**config.mk**
```make
export PLATFORM = asap7
export DESIGN_NAME = result_s2mm
export DESIGN_NICKNAME = d
export VERILOG_FILES = /design/src/rtl/result_s2mm_pkg.sv /design/src/rtl/result_s2mm_prefetch_fifo.sv /design/src/rtl/result_s2mm.sv
export SDC_FILE = /design/constraint.sdc
export NUM_CORES = 1
export LEC_CHECK = 0
export ABC_AREA = 1
export BUFFER_PORTS_ARGS = -buffer_cell BUFx2_ASAP7_75t_R
export CORE_MARGIN = 1
export CORE_UTILIZATION = 35
export CORNER = BC
export CTS_CLUSTER_DIAMETER = 8
export CTS_CLUSTER_SIZE = 14
export DETAILED_ROUTE_END_ITERATION = 7
export PLACE_DENSITY_LB_ADDON = 0.12
export SKIP_LAST_GASP = 1
export SLEW_MARGIN = 20
export SYNTH_ARGS = -nofsm -noshare
export SYNTH_HDL_FRONTEND = slang
export SYNTH_SLANG_ARGS = --single-unit
```
**constraint.sdc**
```tcl
# times in ps, capacitances in fF
create_clock -name clk -period 1125 [get_ports clk]
set_input_delay 56.25 -clock clk [delete_from_list [all_inputs] [get_ports clk]]
set_output_delay 56.25 -clock clk [all_outputs]
set_load 1 [all_outputs]
```
**src/rtl/result_s2mm_pkg.sv**
```systemverilog
// Shared constants for result_s2mm: one-hot states, beat/byte geometry and
// the burst-size helper that clips a burst to its cap and, optionally, a 4 KB page.
package result_s2mm_pkg;

   typedef enum logic [4:0] {
      ST_IDLE = 5'b00001,
      ST_ADDR = 5'b00010,
      ST_DATA = 5'b00100,
      ST_RESP = 5'b01000,
      ST_PAGE = 5'b10000
   } state_t;

   localparam int BPB_BYTES     = 32;
   localparam int BPB_SHIFT     = 5;
   localparam int BURST_MAX     = 256;
   localparam int BURST_MAX_4K  = 128;
   localparam int PAGE_4K_BYTES = 4096;

   function automatic logic [8:0] burst_beats(input logic [31:0] remaining,
                                              input logic [11:0] page_offset,
                                              input bit          split_4k);
      logic [31:0] cap;
      logic [31:0] to_page;
      to_page = (32'(PAGE_4K_BYTES) - {20'd0, page_offset}) >> BPB_SHIFT;
      if (split_4k)
         cap = (to_page < 32'(BURST_MAX_4K)) ? to_page : 32'(BURST_MAX_4K);
      else
         cap = 32'(BURST_MAX);
      return 9'((remaining < cap) ? remaining : cap);
   endfunction

endpackage

```
**src/rtl/result_s2mm_prefetch_fifo.sv**
```systemverilog
// Two-entry prefetch FIFO holding buffer words between the ring-buffer read
// and the AXI write-data channel; clear empties it synchronously.
module s2mm_prefetch_fifo #(
   parameter int WIDTH = 256
) (
   input  logic             clk,
   input  logic             reset,
   input  logic             clear,
   input  logic             push,
   input  logic [WIDTH-1:0] push_data,
   input  logic             pop,
   output logic [1:0]       count,
   output logic             empty,
   output logic [WIDTH-1:0] head
);

   logic [WIDTH-1:0] mem_reg [2];
   logic             wr_ptr_reg;
   logic             rd_ptr_reg;
   logic [1:0]       count_reg;

   for (genvar gi = 0; gi < 2; gi++) begin : g_entry
      always_ff @(posedge clk) begin
         if (push && (wr_ptr_reg == 1'(gi)))
            mem_reg[gi] <= push_data;
      end
   end

   always_ff @(posedge clk) begin
      if (reset || clear) begin
         wr_ptr_reg <= 1'b0;
         rd_ptr_reg <= 1'b0;
         count_reg  <= 2'd0;
      end else begin
         if (push)
            wr_ptr_reg <= ~wr_ptr_reg;
         if (pop)
            rd_ptr_reg <= ~rd_ptr_reg;
         count_reg <= count_reg + 2'(push) - 2'(pop);
      end
   end

   assign count = count_reg;
   assign empty = (count_reg == 2'd0);
   assign head  = mem_reg[rd_ptr_reg];

endmodule

```
**src/rtl/result_s2mm.sv**
```systemverilog
// Streams a region of the result ring buffer to DDR as AXI write bursts.
// Define RESULT_S2MM_4K_SPLIT_EN to keep every burst inside one 4 KB page.
module result_s2mm
   import result_s2mm_pkg::*;
#(
   parameter int AXI_ADDR_WIDTH = 42,
   parameter int AXI_ID_WIDTH   = 1,
   parameter int AXI_DATA_WIDTH = 256,
   parameter int WR_ID          = 0,
   parameter int MEM_ADDR_WIDTH = 8,
   parameter int LEN_WIDTH      = 26,
   parameter int SIZE_WIDTH     = 9
) (
   input  logic                      clk,
   input  logic                      reset,
   input  logic                      i_start,
   output logic                      o_done,
   input  logic [AXI_ADDR_WIDTH-1:0] i_s2mm_base,
   input  logic [LEN_WIDTH-1:0]      i_s2mm_leng,
   input  logic                      i_src_ready,
   output logic                      o_mem_rreq,
   output logic [MEM_ADDR_WIDTH-1:0] o_mem_radd,
   input  logic [AXI_DATA_WIDTH-1:0] i_mem_rdata,
   output logic [AXI_ID_WIDTH-1:0]   o_s2mm_req_id,
   output logic [AXI_ADDR_WIDTH-1:0] o_s2mm_addr,
   output logic [SIZE_WIDTH-1:0]     o_s2mm_size,
   output logic                      o_s2mm_addr_req,
   input  logic                      i_s2mm_addr_ready,
   output logic [AXI_DATA_WIDTH-1:0] o_s2mm_data,
   output logic                      o_s2mm_data_valid,
   input  logic                      i_s2mm_data_ready,
   input  logic                      i_s2mm_done
);

`ifdef RESULT_S2MM_4K_SPLIT_EN
   localparam bit SPLIT_4K = 1'b1;
`else
   localparam bit SPLIT_4K = 1'b0;
`endif

   state_t                    state_reg, state_next;
   logic                      start_prev_reg;
   logic                      done_d1_reg, done_d2_reg, done_reg;
   logic [AXI_ADDR_WIDTH-1:0] base_reg, addr_reg;
   logic [LEN_WIDTH-1:0]      total_reg, issued_reg;
   logic [MEM_ADDR_WIDTH-1:0] rd_beat_reg;
   logic [SIZE_WIDTH-1:0]     size_reg, fetched_reg, sent_reg;
   logic                      inflight_reg;

   logic                      start_edge, done_edge, fire, rreq, data_valid;
   logic [LEN_WIDTH-1:0]      start_beats, cur_issued, cur_total;
   logic [AXI_ADDR_WIDTH-1:0] cur_base, next_addr;
   logic [SIZE_WIDTH-1:0]     next_size;
   logic [1:0]                fifo_count;
   logic                      fifo_empty;
   logic [AXI_DATA_WIDTH-1:0] fifo_head;
   logic [2:0]                occupancy;

   assign start_edge  = i_start && !start_prev_reg;
   assign done_edge   = i_s2mm_done && !done_d1_reg && !done_d2_reg;
   assign start_beats = (i_s2mm_leng >> BPB_SHIFT) + LEN_WIDTH'(|i_s2mm_leng[BPB_SHIFT-1:0]);

   // From IDLE the first burst is sized straight from the inputs being latched.
   always_comb begin
      cur_base   = base_reg;
      cur_issued = issued_reg;
      cur_total  = total_reg;
      if (state_reg == ST_IDLE) begin
         cur_base   = i_s2mm_base;
         cur_issued = '0;
         cur_total  = start_beats;
      end
      next_addr = cur_base + (AXI_ADDR_WIDTH'(cur_issued) << BPB_SHIFT);
      next_size = SIZE_WIDTH'(burst_beats(32'(cur_total - cur_issued), next_addr[11:0], SPLIT_4K));
   end

   s2mm_prefetch_fifo #(.WIDTH(AXI_DATA_WIDTH)) u_fifo (
      .clk       (clk),
      .reset     (reset),
      .clear     (state_reg == ST_IDLE),
      .push      (inflight_reg),
      .push_data (i_mem_rdata),
      .pop       (fire),
      .count     (fifo_count),
      .empty     (fifo_empty),
      .head      (fifo_head)
   );

   assign data_valid = (state_reg == ST_DATA) && !fifo_empty;
   assign fire       = data_valid && i_s2mm_data_ready;
   // Credit the beat leaving this cycle so a held-high ready sustains 1 beat/cycle.
   assign occupancy  = 3'(fifo_count) + 3'(inflight_reg) - 3'(fire);
   assign rreq       = (state_reg == ST_DATA) && (fetched_reg != size_reg) && (occupancy < 3'd2);

   always_ff @(posedge clk) begin
      if (reset)
         state_reg <= ST_IDLE;
      else
         state_reg <= state_next;
   end

   always_comb begin
      state_next = state_reg;
      unique case (state_reg)
         ST_IDLE: if (start_edge && (start_beats != '0)) state_next = ST_ADDR;
         ST_ADDR: if (i_s2mm_addr_ready) state_next = ST_DATA;
         ST_DATA: if (sent_reg == size_reg) state_next = ST_RESP;
         ST_RESP: if (done_edge) state_next = ST_PAGE;
         ST_PAGE: begin
            if (issued_reg == total_reg)
               state_next = ST_IDLE;
            else if (i_src_ready)
               state_next = ST_ADDR;
         end
         default: state_next = ST_IDLE;
      endcase
   end

   always_comb begin
      o_s2mm_addr_req   = (state_reg == ST_ADDR);
      o_s2mm_data_valid = data_valid;
      o_mem_rreq        = rreq;
      o_mem_radd        = rd_beat_reg;
      o_s2mm_addr       = addr_reg;
      o_s2mm_size       = size_reg;
      o_s2mm_data       = fifo_head;
      o_s2mm_req_id     = AXI_ID_WIDTH'(WR_ID);
      o_done            = done_reg;
   end

   always_ff @(posedge clk) begin
      if (reset) begin
         start_prev_reg <= 1'b0;
         done_d1_reg    <= 1'b0;
         done_d2_reg    <= 1'b0;
         done_reg       <= 1'b0;
         base_reg       <= '0;
         addr_reg       <= '0;
         total_reg      <= '0;
         issued_reg     <= '0;
         rd_beat_reg    <= '0;
         size_reg       <= '0;
         fetched_reg    <= '0;
         sent_reg       <= '0;
         inflight_reg   <= 1'b0;
      end else begin
         start_prev_reg <= i_start;
         done_d1_reg    <= i_s2mm_done;
         done_d2_reg    <= done_d1_reg;
         done_reg       <= 1'b0;
         inflight_reg   <= rreq;
         if (rreq) begin
            rd_beat_reg <= rd_beat_reg + 1'b1;
            fetched_reg <= fetched_reg + 1'b1;
         end
         if (fire)
            sent_reg <= sent_reg + 1'b1;
         unique case (state_reg)
            ST_IDLE: begin
               if (start_edge) begin
                  base_reg    <= i_s2mm_base;
                  total_reg   <= start_beats;
                  issued_reg  <= '0;
                  rd_beat_reg <= '0;
                  if (start_beats == '0) begin
                     done_reg <= 1'b1;
                  end else begin
                     addr_reg <= next_addr;
                     size_reg <= next_size;
                  end
               end
            end
            ST_ADDR: begin
               if (i_s2mm_addr_ready) begin
                  issued_reg  <= issued_reg + LEN_WIDTH'(size_reg);
                  fetched_reg <= '0;
                  sent_reg    <= '0;
               end
            end
            ST_PAGE: begin
               if (issued_reg == total_reg) begin
                  done_reg <= 1'b1;
               end else if (i_src_ready) begin
                  addr_reg <= next_addr;
                  size_reg <= next_size;
               end
            end
            default: ;
         endcase
      end
   end

endmodule

```
==> results of run 1 <==
## area by class of cell
type	instances	area share, %
Sequential cell	694	31.6
Inverter	598	4.11
Timing Repair Buffer	1250	14.9
Clock inverter	17	0.571
Multi-Input combinational cell	2902	43.7
Tap cell	358	1.63
Clock buffer	84	3.54
Tie cell	1	0.00682
## logic make-up after synthesis
family / share of synthesized area (%)
AO/OA/AOI/OAI: 24.9
AND/OR/NAND/NOR: 24.6
other: 0.00826
flip-flops: 38.2
adder cells (fa/ha/maj): 0.154
XOR/XNOR: 3.16
buffers and inverters: 8.89
## metrics by stage
step / instances / setup slack [ps]
2_1_floorplan: 4473 / 660
6_report: 5904 / 569
4_1_cts: 5893 / 572
5_1_grt: 5904 / 550
3_5_place_dp: 5232 / 571
3_3_place_gp: 5230 / 520
## timing repair
action / 4_1_cts / 5_1_grt
hold buffers: 560 / 0
gates resized for setup: 0 / 0
hold endpoints to repair: 554 / 0
## layer usage
metal,wire (µm),GRT usage (%)
M2,6100,24.1
M5,688,2.91
M7,0,0
M6,0,0
M3,6970,20.9
M4,1350,3.41
## Yosys cell counts (10+ instances only)
master    count  area (µm²)
BUFx2       264        19.2
XOR2x2       55        8.82
AND3x1      347        30.4
INVx1       589        25.8
OAI21x1      99        11.5
NOR2x1      683        59.7
NAND3x1      41        6.58
AND5x1       14        1.63
NAND2x1     181        15.8
DFFHQNx1    694         202
OR2x2        10       0.875
OA211x2      20        2.33
NOR3x1       12        1.92
AO21x1      880        77.0
OR4x1        11        1.12
AOI21x1     143        16.7
OA21x2      206        21.0
NOR2x2       11        1.60
AND2x2       85        7.44
XNOR2x2      46        7.38
## path summary, 6_finish.rpt
check | start | end | slack, ps | cells after the start
worst max-delay path | state_reg[2] | o_s2mm_size[5] | 569 | 17
worst min register to register | done_d1_reg | done_d2_reg | 38 | 1
worst max register to register | state_reg[2] | o_s2mm_size[5] | 569 | 17
worst min-delay path | i_s2mm_base[33] | base_reg[33] | 10 | 3
## worst max-delay path, stage by stage (launching register included)
cell and delay, ps:
DFFHQNx1 43, AND3x1 49, NAND2x2 44, INVx2 77, BUFx3 62, NOR2x1 30
INVx1 15, OAI21x1 17, NAND2x1 18, NOR2x1 19, NAND2x1 14, NOR2x1 15
NOR2x1 11, XOR2x2 25, OAI21x1 12, NOR3x2 25, NAND3x1 13, AOI21x1 10
## power by group through the flow
stage | clock [mW] | combinational (mW) | sequential (mW)
after floorplan | 0 | 1.22 | 1.10
after global placement | 0 | 1.44 | 1.10
after detailed placement | 0 | 1.44 | 1.10
after CTS | 1.01 | 1.49 | 1.08
after global routing | 1.04 | 1.55 | 1.08
final | 0.993 | 1.48 | 1.08
==> flow_metrics.py, run 1 <==
metrics = {
    "run_status": {
        "status": "finished, final reports clean",
    },
    "timing": {
        "clock_skew_ps": 8.27,
        "rsz0062_at_grt": "no",
        "final_hold_viol_count": 0,
        "worstMarginPinSlew_ps": 235,
        "drv_slew": 0,
        "tns_ps": 0,
        "setup-violations-final": 0,
        "worst_slew_margin_rel_pct": 26.5,
        "fmax_mhz": 1800,
        "finalCriticalPeriod_ps": 556,
        "post-route-period-util_pct": 49.4,
        "hold_ws_ps": 10.3,
    },
    "power_and_ir_drop": {
        "p_int_mw": 2.23,
        "seq_power_share_pct": 30.3,
        "p_leak_nw": 434,
        "peakVddDrop_mv": 2.58,
        "p_switching_mw": 1.32,
        "pwr-share-clk_pct": 28.0,
        "swShare_pct": 37.1,
        "power_frac_comb_pct": 41.7,
        "fin_total_pwr_mw": 3.55,
        "power_per_cell_area_nw_per_um2": 5540,
    },
    "floorplan": {
        "die_area_um2": 1670,
        "die_h_um": 40.9,
        "start_util_pct": 35.3,
        "num_rows": 143,
        "io-pin-count": 651,
        "die_w_um": 40.9,
        "core_region_area_um2": 1500,
    },
    "cells_and_area": {
        "regArea_um2": 202,
        "multi_input_area_um2": 280,
        "utilization_pct": 42.8,
        "layout_common_cells": "BUFx2 (1217), AO21x1 (880), DFFHQNx1 (692)",
        "final_cell_area_um2": 641,
        "layout.nets": 5849,
        "drive_gt1_share_pct": 32.7,
        "final_common_cell": "BUFx2",
        "largest_reg_flops": 512,
        "fill_cells": 8212,
        "syn_to_final_growth_pct": 21.1,
        "num_antenna_cells": 0,
    },
    "clock_tree": {
        "cts_setup_buffers": 0,
        "cts_buffers": 67,
        "cts_tree": "done",
        "cts_buffer_depth": 3,
        "cts_sinks": 694,
        "clk_latency_ps": 78,
        "htree_num_levels": 3,
        "root_buffer": "BUFx8",
        "path_clk_slew_ps": 10,
    },
    "grt": {
        "grt_max_degree": 129,
        "grt_usage_pct": 10.5,
        "grt_pass1_wl_mm": 22.0,
        "grt_overflow": 0,
        "grt_pass1_vias": 37200,
    },
    "place": {
        "placed_area_um2": 571,
        "port_buffers": 649,
        "gp_congestion": 0.589,
        "dpl.hpwl_mm": 11.0,
    },
    "detailed_routing": {
        "drt-vias-per-instance": 6.99,
        "finalWirelength_mm": 15.1,
        "via_count": 41300,
        "drtAntennaViolNets": 0,
        "first_iter_violations": 646,
        "drc_errors": 0,
        "post_drt_wl_per_cell_um": 2.56,
        "firstDrtPassIters": 4,
    },
    "worst_setup_path": {
        "critPathCaptureType": "flip-flop",
        "worstPathArrival_ps": 618,
        "crit_required_ps": 1188,
        "critPathKind": "flip-flop to flip-flop",
        "startpoint_type": "flip-flop",
        "crit_fanout": 36,
    },
    "synthesis": {
        "syn_nets": 4808,
        "synth_cell_types": 41,
        "synthFlopType": "DFFHQNx1",
        "ys.warnings.count": 1,
        "syn_area_um2": 530,
        "synth.avg_cell_area_um2": 0.118,
        "synth_cells": 4473,
        "synth-async-reset-ratio_pct": 0,
        "synth_seq_cells": 694,
        "ys_seq_area_share_pct": 38.2,
    },
    "worst_hold_path": {
        "hold_class": "input port to flip-flop",
    },
    "flow_run": {
        "max_cap_viol_count": 0,
    },
}
No activity file was read; power rests on OpenSTA's default activity.
==> inputs of run 2 (changes only) <==
==> constraint.sdc (replaced) <==
# times in ps, capacitances in fF
create_clock -name clk -period 470 [get_ports clk]
set_input_delay 23.5 -clock clk [delete_from_list [all_inputs] [get_ports clk]]
set_output_delay 23.5 -clock clk [all_outputs]
set_load 1 [all_outputs]
==> run 2 against run 1 <==
Critical path depth up 1. Power rose to 2.5 times the previous value. Flip-flop and latch count unchanged. Die area unchanged. Setup slack worse by 550 ps. First-iteration DRC count up 8.2%. Count of clock-buffer cells in the layout up 5. Clock skew up 2.0 ps. Sequential power up 140%. Clock power rose to 2.6 times the previous value. Routed wire length up 5.4%. Worst hold slack worse by 6.7 ps. Critical path type unchanged. Largest cell class unchanged. Largest power group unchanged.
==> flow_metrics.py, run 2 (synthesis gave the netlist of run 1 again) <==
metrics = {
    "timing": {
        "fmax_mhz": 2210,
        "tns_ps": 0,
        "worstMarginPinSlew_ps": 230,
        "drv_slew": 0,
        "setup-violations-final": 0,
        "clock_skew_ps": 10.2,
        "final_hold_viol_count": 0,
        "rsz0062_at_grt": "no",
        "worst_slew_margin_rel_pct": 28.1,
        "hold_ws_ps": 3.56,
        "post-route-period-util_pct": 96.1,
        "finalCriticalPeriod_ps": 452,
    },
    "clock_tree": {
        "path_clk_slew_ps": 11,
        "htree_num_levels": 3,
        "cts_setup_buffers": 0,
        "cts_buffer_depth": 3,
        "cts_buffers": 71,
        "root_buffer": "BUFx8",
        "clk_latency_ps": 80,
        "cts_sinks": 694,
        "cts_tree": "done",
    },
    "detailed_routing": {
        "drc_errors": 0,
        "first_iter_violations": 699,
        "drt-vias-per-instance": 6.67,
        "finalWirelength_mm": 15.9,
        "drtAntennaViolNets": 0,
        "via_count": 45300,
        "post_drt_wl_per_cell_um": 2.34,
        "firstDrtPassIters": 6,
    },
    "floorplan": {
        "die_h_um": 40.9,
        "die_w_um": 40.9,
        "core_region_area_um2": 1500,
        "io-pin-count": 651,
        "num_rows": 143,
        "start_util_pct": 35.3,
        "die_area_um2": 1670,
    },
    "power_and_ir_drop": {
        "p_leak_nw": 482,
        "peakVddDrop_mv": 7.29,
        "power_per_cell_area_nw_per_um2": 12500,
    },
    "worst_setup_path": {
        "critPathKind": "flip-flop to flip-flop",
        "startpoint_type": "flip-flop",
        "worstPathArrival_ps": 515,
        "crit_fanout": 25,
        "critPathCaptureType": "flip-flop",
        "crit_required_ps": 533,
    },
    "cells_and_area": {
        "num_antenna_cells": 0,
        "layout_common_cells": "BUFx2 (2074), AO21x1 (880), DFFHQNx1 (692)",
        "regArea_um2": 202,
        "syn_to_final_growth_pct": 33.8,
        "multi_input_area_um2": 280,
        "layout.nets": 6737,
        "drive_gt1_share_pct": 42.0,
        "final_common_cell": "BUFx2",
        "fill_cells": 8198,
        "largest_reg_flops": 512,
    },
    "grt": {
        "grt_util_m4_pct": 3.50,
        "use_m2_pct": 24.5,
        "grt_max_degree": 107,
        "grt_use_m3_pct": 22.2,
        "grt_pass1_wl_mm": 22.8,
        "grt_pass1_vias": 40200,
        "busiest_layer": "M2",
        "grt_usage_pct": 10.9,
        "grt_overflow": 0,
    },
    "worst_hold_path": {
        "hold_class": "input port to flip-flop",
    },
    "flow_run": {
        "max_cap_viol_count": 0,
    },
    "place": {
        "dpl.hpwl_mm": 11.2,
        "gp_congestion": 0.580,
        "port_buffers": 649,
    },
    "run_status": {
        "status": "finished, final reports clean",
    },
}
==> run 2: cell count changes in the layout (fill, tap and decap cells not counted), sizes merged <==
| cell | previous run | this run |
|---|---|---|
| BUF | 1334 | 2223 |
| CKINVDC | 7 | 11 |
==> run 2: what timing repair did <==
item,in CTS,in global routing
hold endpoints to repair,623,355
setup endpoints to repair,0,0
hold buffers,1076,344
gates resized for setup,0,0
==> run 2: per-stage QoR <==
| stage | worst slack [ps] | total power, mW | instances | cell area (µm²) | util, % |
|---|---|---|---|---|---|
| global placement | 28.8 | 6.09 | 5266 | 574 | 38.3 |
| floorplan | 5.49 | 5.56 | 4473 | 530 | - |
| CTS | 20.6 | 8.84 | 6452 | 683 | 45.6 |
| finish | 18.2 | 8.89 | 6797 | 709 | 47.3 |
| detailed placement | 24.2 | 6.08 | 5266 | 574 | 38.3 |
| global route | 2.97 | 9.16 | 6797 | 709 | 47.3 |
==> run 2: final cells by class <==
type                    count  share of cell area, %
multi-input cells        2902                   39.6
flip-flops and latches    694                   28.6
repair buffers           2134                   22.4
inverters                 598                   3.72
clock buffers              89                   3.60
well taps                 358                   1.47
clock inverters            21                  0.718
tie cells                   1                0.00617
==> run 2: worst paths after layout <==
check                    from                endpoint  slack, ps  depth (start not counted)
max              state_reg[0]          o_s2mm_size[0]         18                         18
min          i_mem_rdata[105]  u_fifo.mem_reg[0][105]          4                          6
max reg2reg      state_reg[0]          o_s2mm_size[0]         18                         18
min reg2reg       done_d1_reg             done_d2_reg         37                          1
==> run 2: worst max-delay path, cell delays in order (launching register included) <==
cell      delay (ps)
DFFHQNx1          51
NOR2x2            29
NAND2x2           40
INVx2             33
BUFx6f            26
BUFx3             31
AOI21x1           20
NOR2x1            18
INVx1             19
NOR2x2            16
NAND2x2           14
INVx1             10
NAND3x1           14
INVx1             10
OAI21x1           11
NAND2x1           12
NOR3x2            25
NAND3x1           13
AOI21x1           10
==> run 2: report_power, final <==
part	internal, mW	switching (mW)	total (mW)
logic	1.55	2.14	3.69
clock network	1.58	1.04	2.62
registers	2.50	0.0712	2.57
total	5.64	3.25	8.89
==> run 2: routing by layer <==
layer	share of wire, %	vias to the layer above	wire length, µm
M4	9.4	562	1500
M6	0	2	0
M3	48	2120	7630
M1	-	18300	-
M7	0	-	0
M2	39	24300	6230
M5	3.6	8	572
